**src/rtl/unit_l_seq_pkg.sv**
```systemverilog
// Shared types for the logic-unit sequencer: op/state encodings and the
// registered request record.
package unit_l_seq_pkg;
  localparam int UNIT_W = 32;

  typedef enum logic [1:0] {
    OP_LOAD = 2'b00,
    OP_AND  = 2'b01,
    OP_OR   = 2'b10,
    OP_XOR  = 2'b11
  } op_e;

  typedef enum logic [1:0] {
    ST_IDLE = 2'b00,
    ST_EXEC = 2'b01,
    ST_DONE = 2'b10
  } state_e;

  typedef struct packed {
    op_e               op;
    logic [UNIT_W-1:0] a;
    logic [UNIT_W-1:0] b;
  } req_t;

  // Operand a comes from the accumulator when chaining.
  function automatic req_t mk_req(input logic [1:0] op, input logic chain,
                                  input logic [UNIT_W-1:0] a,
                                  input logic [UNIT_W-1:0] acc,
                                  input logic [UNIT_W-1:0] b);
    req_t r;
    r.op = op_e'(op);
    r.a  = chain ? acc : a;
    r.b  = b;
    return r;
  endfunction
endpackage

```
**src/rtl/unit_l_seq_if.sv**
```systemverilog
// Request/result handshake bundle between operand source, sequencer and
// result consumer.
interface unit_l_seq_if #(parameter int WIDTH = 32);
  logic             in_valid;
  logic             in_ready;
  logic [1:0]       in_op;
  logic             in_chain;
  logic [WIDTH-1:0] in_a;
  logic [WIDTH-1:0] in_b;
  logic             out_valid;
  logic             out_ready;
  logic [WIDTH-1:0] out_result;
  logic [1:0]       out_op;
  logic             out_zero;
  logic [WIDTH-1:0] acc;

  modport master (
    output in_valid, in_op, in_chain, in_a, in_b, out_ready,
    input  in_ready, out_valid, out_result, out_op, out_zero, acc
  );

  modport slave (
    input  in_valid, in_op, in_chain, in_a, in_b, out_ready,
    output in_ready, out_valid, out_result, out_op, out_zero, acc
  );
endinterface

```
**src/rtl/unit_l_seq_unit_l.sv**
```systemverilog
// 32-bit bitwise logic unit: S1/S0 = 01 AND, 10 OR, 11 XOR, 00 passes a.
module unit_l
  import unit_l_seq_pkg::*;
(
  input  logic              s1,
  input  logic              s0,
  input  logic [UNIT_W-1:0] a,
  input  logic [UNIT_W-1:0] b,
  output logic [UNIT_W-1:0] y
);
  always_comb begin
    y = a;
    case ({s1, s0})
      2'b01:   y = a & b;
      2'b10:   y = a | b;
      2'b11:   y = a ^ b;
      default: y = a;
    endcase
  end
endmodule

```
**src/rtl/unit_l_seq.sv**
```systemverilog
// Sequencer around unit_l: registers one request per handshake, holds the
// result until consumed and keeps an accumulator for chained operations.
module unit_l_seq
  import unit_l_seq_pkg::*;
#(
  parameter int               WIDTH    = 32,
  parameter logic [WIDTH-1:0] ACC_INIT = '0
) (
  input  logic        clk,
  input  logic        rst_n,
  unit_l_seq_if.slave bus
);
  // unit_l is fixed at 32 bits; WIDTH must equal UNIT_W.
  state_e           state;
  req_t             req_r;
  logic [WIDTH-1:0] acc_r, result_r, ul_out, res;
  op_e              op_r;
  logic             zero_r, valid_r;

  unit_l u_l (
    .s1 (req_r.op[1]),
    .s0 (req_r.op[0]),
    .a  (req_r.a),
    .b  (req_r.b),
    .y  (ul_out)
  );

  assign res = (req_r.op == OP_LOAD) ? req_r.b : ul_out;

  // In DONE the slot frees in the same cycle the consumer takes the result.
  assign bus.in_ready   = (state == ST_IDLE) | ((state == ST_DONE) & bus.out_ready);
  assign bus.out_valid  = valid_r;
  assign bus.out_result = result_r;
  assign bus.out_op     = op_r;
  assign bus.out_zero   = zero_r;
  assign bus.acc        = acc_r;

  always_ff @(posedge clk or negedge rst_n) begin
    if (!rst_n) begin
      state    <= ST_IDLE;
      req_r    <= '0;
      acc_r    <= ACC_INIT;
      result_r <= '0;
      op_r     <= OP_LOAD;
      zero_r   <= 1'b0;
      valid_r  <= 1'b0;
    end else begin
      case (state)
        ST_IDLE: begin
          if (bus.in_valid) begin
            req_r <= mk_req(bus.in_op, bus.in_chain, bus.in_a, acc_r, bus.in_b);
            state <= ST_EXEC;
          end
        end
        ST_EXEC: begin
          result_r <= res;
          acc_r    <= res;
          op_r     <= req_r.op;
          zero_r   <= (res == '0);
          valid_r  <= 1'b1;
          state    <= ST_DONE;
        end
        ST_DONE: begin
          if (bus.out_ready) begin
            valid_r <= 1'b0;
            // acc already holds this result, so a chained request sees it.
            if (bus.in_valid) begin
              req_r <= mk_req(bus.in_op, bus.in_chain, bus.in_a, acc_r, bus.in_b);
              state <= ST_EXEC;
            end else begin
              state <= ST_IDLE;
            end
          end
        end
        default: state <= ST_IDLE;
      endcase
    end
  end
endmodule

```
**src/flat_wrapper.sv**
```systemverilog
// flat-port wrapper written by rule: the top's interface ports become plain ports
module unit_l_seq_flat import unit_l_seq_pkg::*;
#(
  parameter int               WIDTH    = 32,
  parameter logic [WIDTH-1:0] ACC_INIT = '0
)
  (clk, rst_n, bus_in_valid, bus_in_op, bus_in_chain, bus_in_a, bus_in_b, bus_out_ready, bus_in_ready, bus_out_valid, bus_out_result, bus_out_op, bus_out_zero, bus_acc);
  unit_l_seq_if #(.WIDTH(WIDTH)) bus_i ();
  input  logic clk;
  input  logic rst_n;
  input wire logic [$bits(bus_i.in_valid)-1:0] bus_in_valid;
  input wire logic [$bits(bus_i.in_op)-1:0] bus_in_op;
  input wire logic [$bits(bus_i.in_chain)-1:0] bus_in_chain;
  input wire logic [$bits(bus_i.in_a)-1:0] bus_in_a;
  input wire logic [$bits(bus_i.in_b)-1:0] bus_in_b;
  input wire logic [$bits(bus_i.out_ready)-1:0] bus_out_ready;
  output wire logic [$bits(bus_i.in_ready)-1:0] bus_in_ready;
  output wire logic [$bits(bus_i.out_valid)-1:0] bus_out_valid;
  output wire logic [$bits(bus_i.out_result)-1:0] bus_out_result;
  output wire logic [$bits(bus_i.out_op)-1:0] bus_out_op;
  output wire logic [$bits(bus_i.out_zero)-1:0] bus_out_zero;
  output wire logic [$bits(bus_i.acc)-1:0] bus_acc;
  assign bus_i.in_valid = bus_in_valid;
  assign bus_i.in_op = bus_in_op;
  assign bus_i.in_chain = bus_in_chain;
  assign bus_i.in_a = bus_in_a;
  assign bus_i.in_b = bus_in_b;
  assign bus_i.out_ready = bus_out_ready;
  assign bus_in_ready = bus_i.in_ready;
  assign bus_out_valid = bus_i.out_valid;
  assign bus_out_result = bus_i.out_result;
  assign bus_out_op = bus_i.out_op;
  assign bus_out_zero = bus_i.out_zero;
  assign bus_acc = bus_i.acc;
  unit_l_seq #(.WIDTH(WIDTH), .ACC_INIT(ACC_INIT)) u_core (.clk(clk), .rst_n(rst_n), .bus(bus_i));
endmodule
```
**config.mk**
```make
export PLATFORM = asap7
export DESIGN_NAME = unit_l_seq_flat
export DESIGN_NICKNAME = d
export VERILOG_FILES = /design/src/rtl/unit_l_seq_pkg.sv /design/src/rtl/unit_l_seq_if.sv /design/src/rtl/unit_l_seq_unit_l.sv /design/src/rtl/unit_l_seq.sv /design/src/flat_wrapper.sv
export SDC_FILE = /design/constraint.sdc
export NUM_CORES = 1
export LEC_CHECK = 0
export BUFFER_PORTS_ARGS = -buffer_cell BUFx4_ASAP7_75t_R
export CORE_ASPECT_RATIO = 1.1
export CORE_UTILIZATION = 57
export CORNER = BC
export DETAILED_ROUTE_END_ITERATION = 10
export PLACE_DENSITY = 0.9
export SYNTH_ARGS = -nofsm -noshare
export SYNTH_HDL_FRONTEND = slang
export SYNTH_HIERARCHICAL = 1
export SYNTH_MINIMUM_KEEP_SIZE = 0
export SYNTH_SLANG_ARGS = --single-unit
export TNS_END_PERCENT = 5
```
**constraint.sdc**
```tcl
# times in ps, capacitances in fF
create_clock -name clk -period 260 [get_ports clk]
set_input_delay 26 -clock clk [delete_from_list [all_inputs] [get_ports clk]]
set_output_delay 26 -clock clk [all_outputs]
set_load 1 [all_outputs]
```
# Yosys cells after proc, flatten, opt, wreduce, memory -nomap -nowiden
# Cells that the tools add are included.
[totals]
in_bits = 71
regBits = 104
output_inout_bits = 69
[classes]
eq_ne = 7
n_reduce_logical = 8
muxes = 12
bitwise = 5
[ops]
columns = ["cell", "n"]
rows = [
  ["66-bit 2-to-1 mux", 2],
  ["66-bit one-hot mux with 2 select lines", 1],
  ["32-bit one-hot mux with 3 select lines", 1],
  ["32-bit 2-to-1 mux", 2],
  ["32-bit AND", 1],
  ["32-bit zero test", 1],
  ["32-bit bitwise OR", 1],
  ["32-bit bitwise XOR", 1],
  ["2-bit equality test, second input constant", 3],
  ["2-bit one-hot mux with 3 select lines", 1],
  ["2-bit AND reduction", 3],
  ["2-bit by 1-bit equality test with 1-bit output, second input constant", 2],
  ["2-bit zero test", 2],
  ["2-bit 2-to-1 mux", 2],
  ["2-bit != test, second input constant", 2],
  ["2-bit nonzero test", 2],
  ["1-bit 2-to-1 mux", 2],
  ["1-bit one-hot mux with 2 select lines", 1],
  ["1-bit AND", 1],
  ["1-bit bitwise OR", 1],
]

# Depth between registers and ports, before layout
# Gate-level depths: netlist of the first run.
[depth]
word_depth = 4
ltp_mapped = 9
depth_no_buf = 8

# Cells and area by module
# The synthesis of the first run kept the hierarchy.
[modules_own_cells]
columns = ["module", "cells_each", "n_inst", "seq_area_each_um2", "area_per_inst_um2"]
rows = [
  ["unit_l_seq", 609, 1, 39.424, 81.517],
  ["unit_l", 139, 1, 0.000, 17.146],
]

# Least setup slack after synthesis of the first run
# OpenSTA, ideal clock, no wires.
[synth_path]
kind = "register to register"
startpoint = "register u_core/req_r[65] (netlist bit)"
endpoint = "register u_core.zero_r (netlist: u_core/bus.out_zero)"
setup_ps = 15.0
path_slack_ps = 37.3
path_stages_with_launch = 10
t_arrival_ps = 207.7
t_required_ps = 245.0
path_buffers = 2
cell_sequence = "DFFASRHQNx1 -> INVx1 -> BUFx12f -> BUFx12f -> OAI21x1 -> AO22x2 -> OR5x1 -> NOR2x1 -> OA222x2 -> AO32x1"
[synth_via]
elab_chain_len = 4
[synth_lines]
columns = ["item", "line_no", "rtl"]
rows = [
  ["start: declaration", "unit_l_seq.sv:15", "req_t req_r;"],
  ["start signal: assignment", "unit_l_seq.sv:51", "req_r <= mk_req(bus.in_op, bus.in_chain, bus.in_a, acc_r, bus.in_b);"],
  ["start signal: assignment", "unit_l_seq.sv:68", "req_r <= mk_req(bus.in_op, bus.in_chain, bus.in_a, acc_r, bus.in_b);"],
  ["2-bit equality test / 2-bit by 1-bit equality test with 1-bit output (equally long branches)", "unit_l_seq_unit_l.sv:13", "case ({s1, s0})"],
  ["32-bit one-hot mux with 3 select lines (*)", "unit_l_seq_unit_l.sv:13", ""],
  ["via u_core.ul_out[13]", "unit_l_seq.sv:16", "logic [WIDTH-1:0] acc_r, result_r, ul_out, res;"],
  ["32-bit 2-to-1 mux (*)", "unit_l_seq.sv:28", "assign res = (req_r.op == OP_LOAD) ? req_r.b : ul_out;"],
  ["32-bit zero test (*)", "unit_l_seq.sv:59", "zero_r <= (res == '0);"],
  ["end signal: assignment", "unit_l_seq.sv:59", ""],
  ["end: declaration", "unit_l_seq.sv:18", "logic zero_r, valid_r;"],
]
# The timed path passes the listed nets; every way through them passes the cells marked *.
# A chain may end at the register's enable or synchronous reset.

# Worst setup path in the final report of the first run
# Same ends and word-level chain as after synthesis.

==> reports/summary.txt, run 1 <==
Remaining DRCs - 0
Max Freq - 4060 MHz
CP endpoint kind - flop
Gp weighted congestion - 0.548
Skew-Pair Late Insertion Delay - 52 ps
CP Data Required Time - 296 ps
Max-cap violations - 0
Launching point of the worst reg2reg path - u_core/req_r[65]
ANT cells - 0
GRT Residual Overflow - 0
Critical Path Start - u_core/req_r[65]
Unrepaired setup endpoints after global routing - false
Initial Utilization - 58.6%
Worst-path cell chain - INVx2 > BUFx6f > OAI21x1 > AO22x2 > OR4x1 > NOR3x1 > OA222x2 > AO32x1
Hold Crit Start - bus_in_b[19]
Area growth, synth to finish - 19.8%
Max_slew headroom - 39.5%
Die span in x - 14.5 um
Longest Clk Path Bufs - 2
Worst path bufs/invs - 2
Tot GR Track Use - 10.6%
Rows - 50
DR WL M3 - 978 um
Die area - 230 um^2
Max IR drop VDD - 0.00670 V
Post_cts resized - 0
Skew final - 5.47 ps
Fill count - 845
Drt first pass iters - 4
Fin crit share - 94.6%
Final hold violation count - 0
CP arrival - 282 ps
DR iter-0 viols - 200
Critical path type - reg -> reg
R2r setup slk - 14 ps
M2 WL - 653 um
Register clock-pin slew on the reported worst setup and hold paths - 22 ps
Status - completed
Yosys reg bits - 104
Post-DRT Antenna Nets - 0
Final setup TNS - 0 ps
Cell taking the most area after synthesis - DFFASRHQNx1
Dpl cells - 1026
Top Ports - 140
H-tree Lvls - 3
Multi-input combinational cell area - 45.6 um^2
Type of origin of the critical path - flop
Number of CTS-inserted buffers - 9
Setup violations, final - 0
Register area - 39.4 um^2
Cell Pwr Density - 26300 nW/um^2
YS warnings - 34
Core area - 168 um^2
TritonCTS clock tree - done
Vias in the first global route - 6619
Synth top area share - 40.0%
Syn avg cell area - 0.132 um^2
Post-CTS Setup Inserts - 0
Port Buffers - 139
Crit path max-delay family - compound AO/OA/AOI/OAI gates
DR WL/cell - 1.85 um
WL final - 1980 um
Vias - 7301
Final count of pins violating max slew - 0
Vias per cell - 6.81
Slowest CP cell - DFFASRHQNx1
Layout Nets - 1039
Clock root buffer - BUFx4
Layout cell share with drive strength beyond 1 - 34.9%
Number of distinct library cells after synthesis - 31
Crit-path max FO - 26
Leakage - 60.8 nW
Post-Syn Area - 98.7 um^2
Routed length on M4 - 271 um
Post-route insts no fill - 1072
Detailed Place HPWL - 1460 um
Die H - 15.8 um
Final core utilization - 70.2%
Sequential share of the synthesized area - 40.0%
Maximum number of pins on one net before global-route repair - 65
Crit path time final - 246 ps
Dominant cells by area after synthesis - DFFASRHQNx1, AO21x1, INVx1, NAND2x1, XOR2x2
Synth Instances - 748
Worst-Margin Slew - 194 ps
Tightest Hold Check Type - in -> reg
First-pass GRT wire length - 3130 um
Clock Sinks - 104
Worst path max stage delay - 56 ps
==> metal layers <==
| metal | share of wire [%] | up-vias | global-route usage (%) |
|---|---|---|---|
| M6 | 0 | 0 | 0 |
| M1 | - | 2745 | - |
| M2 | 33 | 3881 | 24.2 |
| M4 | 14 | 91 | 3.14 |
| M5 | 3.9 | 0 | 3.43 |
| M3 | 49 | 584 | 21.1 |
| M7 | 0 | - | 0 |
==> sequential cells by signal, summed over array words and instances (netlist names) <==
name and count:
u_core/bus.out_result 32, u_core/bus.out_valid 1, u_core/bus.out_op 2, u_core/state 2, u_core/req_r 66, u_core/bus.out_zero 1
==> layout make-up <==
cell class / count / share of cell area (%)
repair buffers: 186 / 15.4
well taps: 100 / 2.47
clock inverters: 3 / 0.185
flip-flops and latches: 104 / 33.3
multi-input cells: 427 / 38.6
clock buffers: 12 / 1.05
tie cells: 104 / 3.85
inverters: 136 / 5.08
==> path summary, 6_finish.rpt <==
kind                       depth (start not counted)                        end
max                                                8        u_core/bus.out_zero
min                                                3           u_core/req_r[19]
max reg2reg                                        8        u_core/bus.out_zero
min reg2reg                                        1  u_core/bus.out_result[21]
max in group asynchronous                          4           u_core/req_r[40]
min in group asynchronous                          3  u_core/bus.out_result[29]
==> placed cells by master, fill, tap and decap left out, types with 6 or more instances in the layout <==
cell type    instances
BUFx6f               7
AO21x1              69
INVx1              134
AOI21x1             33
OA21x2              34
TIEHIx1            104
OR4x1                6
BUFx3                9
AO22x2              30
NAND2x1             66
BUFx4              148
XOR2x2              32
BUFx2               33
OAI21x1             32
AND4x1               7
NOR2x1              32
AND3x1              37
DFFASRHQNx1        104
OA211x2             33
==> through the flow <==
stage / hold slack (ps) / power, mW / instance area, um^2 / setup slack [ps]
finish: 2.18 / 3.11 / 118 / 13.9
global route: 0.0196 / 3.21 / 118 / 9.98
CTS: 0.0485 / 3.10 / 117 / 17.5
detailed placement: 40.9 / 2.80 / 115 / 23.1
global placement: 41.6 / 2.78 / 115 / 25.0
floorplan: 9.10 / 2.43 / 103 / 37.3
==> worst min-delay path, stage by stage <==
cell and delay (ps):
BUFx4 15, AND3x1 11, AO21x1 12
==> cells in the mapped netlist <==
cell / number
INVx4: 1
DFFASRHQNx1: 104
AO22x1: 2
AND3x1: 37
OA211x2: 33
OAI21x1: 32
AND2x2: 2
NAND2x1: 67
AO21x1: 69
OA222x2: 1
BUFx12f: 7
AND4x1: 7
TIEHIx1: 1
NOR2x1: 32
NAND2x2: 1
AO22x2: 30
XOR2x2: 32
OR5x1: 1
OA22x2: 1
AOI21x1: 33
BUFx2: 61
OR2x2: 1
BUFx3: 7
OR4x1: 6
OA21x2: 34
INVx1: 135
OR3x1: 1
BUFx6f: 5
AO32x1: 1
AND5x1: 1
NOR3x1: 3
==> kinds of logic (layout without fill, tap and decap cells) <==
family,after synthesis,in the layout,synth area share (%)
AOI/OAI and AO/OA,236,236,26.4
buffers and inverters,216,337,13.8
DFF,104,104,40.0
other,1,104,0.0443
and+or+nand+nor,159,159,14.6
xor gates and xnor gates,32,32,5.20
==> where the power goes <==
part	switching (mW)	total [mW]	internal (mW)
logic	0.778	1.73	0.954
registers	0.177	1.06	0.887
clock network	0.195	0.312	0.116
==> timing repair <==
action | 4_1_cts | 5_1_grt
hold buffers | 15 | 16
setup endpoints to repair | 0 | 0
endpoints found under the hold margin | 54 | 16
(Power assumes the default switching activity.)
==> run 2, diff against run 1 <==
BUFFER_PORTS_ARGS = -buffer_cell BUFx2_ASAP7_75t_R   (was -buffer_cell BUFx4_ASAP7_75t_R)
CTS_CLUSTER_SIZE = 40   (was unset)
==> reports/summary.txt, run 2 (synthesis results as in run 1) <==
Status - completed
Longest Clk Path Bufs - 2 (unchanged)
M2 WL - 627 um (-4.0%)
Number of CTS-inserted buffers - 9 (unchanged)
Tot GR Track Use - 11.1% (+0.51 points)
DR WL M3 - 1010 um (+2.9%)
Unrepaired setup endpoints after global routing - false
Fill count - 816 (-3.4%)
Area growth, synth to finish - 16.6%
DP Area - 111 um^2 (-3.1%)
Gp weighted congestion - 0.544 (-0.77%)
Commonest non-fill, non-tap cell in the layout - BUFx2
Register clock-pin slew on the reported worst setup and hold paths - 22 ps (about the same)
ANT cells - 0 (unchanged)
GRT Residual Overflow - 0 (unchanged)
Final hold violation count - 0 (unchanged)
End of the critical path - u_core/bus.out_zero
Largest register FFs - 66 (unchanged)
Die span in x - 14.5 um (unchanged)
Max-cap violations - 0 (unchanged)
CP endpoint kind - flop
Worst-Margin Slew - 176 ps (-17.1 ps)
Dpl cells - 1030 (+0.39%)
Initial Utilization - 58.6% (unchanged)
R2r endpoint - u_core/bus.out_zero
TritonCTS clock tree - done
Crit path time final - 246 ps (+0.243 ps)
Clock root buffer - BUFx4
Critical Path Start - u_core/req_r[65]
First-pass GRT wire length - 3240 um (+3.7%)
Die H - 15.8 um (unchanged)
WL final - 2010 um (+1.7%)
Vias per cell - 6.74 (-1.1%)
H-tree Lvls - 3 (unchanged)
Final count of pins violating max slew - 0 (unchanged)
Post-route insts no fill - 1082 (+0.93%)
DR iter-0 viols - 228 (+14%)
Core area - 168 um^2 (unchanged)
Setup violations, final - 0 (unchanged)
Final core utilization - 68.3% (-1.9 points)
Max_slew headroom - 44.8% (+5.3 points)
Most frequent cells in the layout - BUFx2, INVx1, DFFASRHQNx1, TIEHIx1, AO21x1
Leakage - 56.6 nW (-7.0%)
CP Data Required Time - 296 ps (about the same)
Top reg by flops - u_core/req_r
Max Freq - 4060 MHz (about the same)
Tightest Hold Check Type - in -> reg
DR WL/cell - 1.86 um (+0.73%)
Post_cts resized - 0 (unchanged)
Post-DRT Antenna Nets - 0 (unchanged)
Crit-path max FO - 20 (-23%)
Rows - 50 (unchanged)
Post-CTS Setup Inserts - 0 (unchanged)
Maximum number of pins on one net before global-route repair - 90 (+38%)
Skew-Pair Late Insertion Delay - 50 ps (-2 ps)
Type of origin of the critical path - flop
Routed length on M4 - 288 um (+6.3%)
Cell Pwr Density - 25700 nW/um^2 (-2.3%)
Fin crit share - 94.7% (about the same)
Remaining DRCs - 0 (unchanged)
Detailed Place HPWL - 1510 um (+3.6%)
CP arrival - 282 ps (about the same)
Top Ports - 140 (unchanged)
Vias in the first global route - 6881 (+4.0%)
Max IR drop VDD - 0.00551 V (-18%)
Drt first pass iters - 4 (unchanged)
R2r setup slk - 14 ps (about the same)
Clock Sinks - 104 (unchanged)
Critical path type - reg -> reg
Layout cell share with drive strength beyond 1 - 35.5% (+0.66 points)
Skew final - 3.89 ps (-1.57 ps)
Final instance area - 115 um^2 (-2.7%)
Final setup TNS - 0 ps (unchanged)
Port Buffers - 139 (unchanged)
Layout Nets - 1050 (+1.1%)
Total Power - 2.96 mW (-4.9%)
R2R cell count - 8 (unchanged)
Vias - 7291 (-0.14%)
Die area - 230 um^2 (unchanged)
Launching point of the worst reg2reg path - u_core/req_r[65]
==> run 2: cell count changes in the layout (fill, tap and decap cells not counted), sizes merged <==
cell  before  now
BUF      198  210
INV      139  137
==> run 2: final cells by class <==
cell class	count	area, um^2	share of cell area (%)
clock inverter	1	0.0729	0.0634
timing repair buffer	197	15.2	13.2
tap	100	2.92	2.53
sequential	104	39.4	34.3
tie	104	4.55	3.95
multi-input combinational	427	45.6	39.7
inverter	136	6.01	5.22
clock buffer	13	1.21	1.05
==> run 2: how the worst min path moves through the flow <==
stage	start	slack (ps)	depth (start not counted)	to
6_report	bus_in_a[25]	4	5	u_core/req_r[57]
5_1_grt	bus_out_ready	2	4	u_core/state[1]
4_1_cts	bus_out_ready	2	4	u_core/state[1]
3_5_place_dp	rst_n	33	1	u_core/bus.out_result[24]
3_3_place_gp	rst_n	33	1	u_core/bus.out_result[24]
2_1_floorplan	rst_n	9	0	u_core/bus.out_op[0]
==> run 2: metal layers <==
layer  track usage (%)  up-vias
M5                4.01        2
M6                   0        0
M3                22.7      572
M2                24.1     3861
M7                   0        -
M1                   -     2766
M4                3.42       90
==> run 2: what timing repair did <==
item                                    in CTS  in global routing
endpoints found under the hold margin       51                  0
endpoints found under the setup margin       0                  0
hold buffers                                38                  0
==> run 2: report_power, final <==
group / total (mW) / internal, mW / switching (mW)
sequential: 1.07 / 0.888 / 0.178
combinational: 1.60 / 0.815 / 0.783
clock: 0.291 / 0.105 / 0.186
total: 2.96 / 1.81 / 1.15
==> run 2: per-stage QoR <==
stage | setup WS (ps) | hold slack [ps]
6_report | 13.7 | 4.37
5_1_grt | 9.13 | 2.20
4_1_cts | 17.2 | 1.94
3_5_place_dp | 22.3 | 32.9
3_3_place_gp | 25.5 | 32.9
2_1_floorplan | 37.3 | 9.10
==> run 2: critical path: stages, from the launching register on <==
cell and delay [ps]:
DFFASRHQNx1 56, INVx2 27, BUFx6f 27, OAI21x1 8
AO22x2 21, OR5x1 36, NOR2x1 8, OA222x2 26
AO32x1 18
==> run 3, diff against run 2 <==
HOLD_SLACK_MARGIN = 5.0   (was unset)
==> reports/summary.txt, run 3 (synthesis results as in run 1) <==
Top reg by flops - u_core/req_r
Hold depth - 4 (-1)
Skew final - 4.04 ps (+0.150 ps)
Hold worst-path end - u_core/req_r[27]
Vias per cell - 6.75 (+0.19%)
Status - completed
Cell Pwr Density - 25400 nW/um^2 (-1.3%)
Max Freq - 4040 MHz (-0.38%)
Max_slew headroom - 42.8% (-2.1 points)
First-pass GRT wire length - 3300 um (+1.7%)
Tot GR Track Use - 11.2% (+0.16 points)
Crit-path max FO - 20 (unchanged)
Final hold violation count - 0 (unchanged)
Rows - 50 (unchanged)
DR iter-0 viols - 235 (+3.1%)
Launching point of the worst reg2reg path - u_core/req_r[65]
Final setup TNS - 0 ps (unchanged)
Worst-Margin Slew - 183 ps (+6.64 ps)
Longest Clk Path Bufs - 2 (unchanged)
Skew-Pair Late Insertion Delay - 51 ps (about the same)
Commonest non-fill, non-tap cell in the layout - BUFx2
H-tree Lvls - 3 (unchanged)
Crit path time final - 247 ps (+0.928 ps)
Leakage - 57.8 nW (+2.2%)
Critical path type - reg -> reg
Die area - 230 um^2 (unchanged)
Type of origin of the critical path - flop
Drt first pass iters - 4 (unchanged)
Tightest Hold Check Type - in -> reg
Setup violations, final - 0 (unchanged)
Final core utilization - 69.5% (+1.2 points)
CP arrival - 283 ps (about the same)
Hold Crit Start - bus_in_b[27]
CP Data Required Time - 296 ps (about the same)
Max-cap violations - 0 (unchanged)
Clock root buffer - BUFx4
Register clock-pin slew on the reported worst setup and hold paths - 23 ps (about the same)
Unrepaired setup endpoints after global routing - false
Area growth, synth to finish - 18.7%
TritonCTS clock tree - done
Layout cell share with drive strength beyond 1 - 37.3% (+1.8 points)
R2R cell count - 8 (unchanged)
GRT Residual Overflow - 0 (unchanged)
CP endpoint kind - flop
Post-CTS Setup Inserts - 0 (unchanged)
Die span in x - 14.5 um (unchanged)
R2r setup slk - 13 ps (about the same)
DR WL/cell - 1.85 um (-0.63%)
Maximum number of pins on one net before global-route repair - 90 (unchanged)
Most frequent cells in the layout - BUFx2, INVx1, DFFASRHQNx1, TIEHIx1, AO21x1
Initial Utilization - 58.6% (unchanged)
Die H - 15.8 um (unchanged)
Vias in the first global route - 7022 (+2.0%)
Post-DRT Antenna Nets - 0 (unchanged)
Vias - 7494 (+2.8%)
Fill count - 804 (-1.5%)
Port Buffers - 139 (unchanged)
Remaining DRCs - 0 (unchanged)
Detailed Place HPWL - 1510 um (unchanged)
Fin crit share - 95.1% (+0.36 points)
Top Ports - 140 (unchanged)
Total Power - 2.97 mW (+0.46%)
WL final - 2050 um (+1.9%)
Max IR drop VDD - 0.00549 V (-0.40%)
Clock Sinks - 104 (unchanged)
Core area - 168 um^2 (unchanged)
ANT cells - 0 (unchanged)
Final count of pins violating max slew - 0 (unchanged)
Critical Path Start - u_core/req_r[65]
Layout Nets - 1078 (+2.7%)
Largest register FFs - 66 (unchanged)
R2r endpoint - u_core/bus.out_zero
Number of CTS-inserted buffers - 9 (unchanged)
Gp weighted congestion - 0.544 (unchanged)
## run 3: how the worst max path moves through the flow
stage,endpoint,cells past startpoint
after floorplan,u_core/bus.out_zero,9
after global placement,u_core/bus.out_zero,8
after detailed placement,u_core/bus.out_zero,8
after CTS,u_core/bus.out_zero,8
after global routing,u_core/bus.out_zero,8
final,u_core/bus.out_zero,8
## run 3: area by class of cell
class / instances / area, um^2 / share of cell area, %
inverters: 136 / 6.01 / 5.13
well taps: 100 / 2.92 / 2.49
flip-flops and latches: 104 / 39.4 / 33.7
repair buffers: 225 / 17.3 / 14.8
multi-input cells: 427 / 45.6 / 39.0
clock buffers: 13 / 1.21 / 1.03
clock inverters: 1 / 0.0729 / 0.0623
tie cells: 104 / 4.55 / 3.88
## run 3: timing repair
item                      in CTS  in global routing
gates resized for setup        0                  0
hold endpoints to repair      73                  5
hold buffers                  61                  5
## run 3: stage by stage
step           setup WS (ps)  instances  area (um^2)  hold WS (ps)
4_1_cts                 17.2       1105          117          5.02
6_report                12.7       1110          117          6.04
3_5_place_dp            22.3       1030          111          32.9
3_3_place_gp            25.5       1030          111          32.9
5_1_grt                 9.13       1110          117          5.41
2_1_floorplan           37.3        851          103          9.10
## run 3: critical path, cell delays in order (launching register included)
cell and delay [ps]:
DFFASRHQNx1 56, INVx2 27, BUFx6f 27, OAI21x1 9, AO22x2 21, OR5x1 35
NOR2x1 8, OA222x2 26, AO32x1 18
## run 3: where the power goes
group          switching (mW)  internal [mW]  total, mW  leakage [nW]
Clock                   0.186          0.105      0.291         0.908
Sequential              0.178          0.889       1.07          12.5
Combinational           0.790          0.822       1.61          44.4
Total                    1.15           1.82       2.97          57.8
## run 3: layer usage
layer  wire length (um)  GRT usage [%]
M7                    0              0
M6                    0              0
M5                   89           3.94
M4                  297           3.52
M3                 1030           23.4
M2                  631           24.1
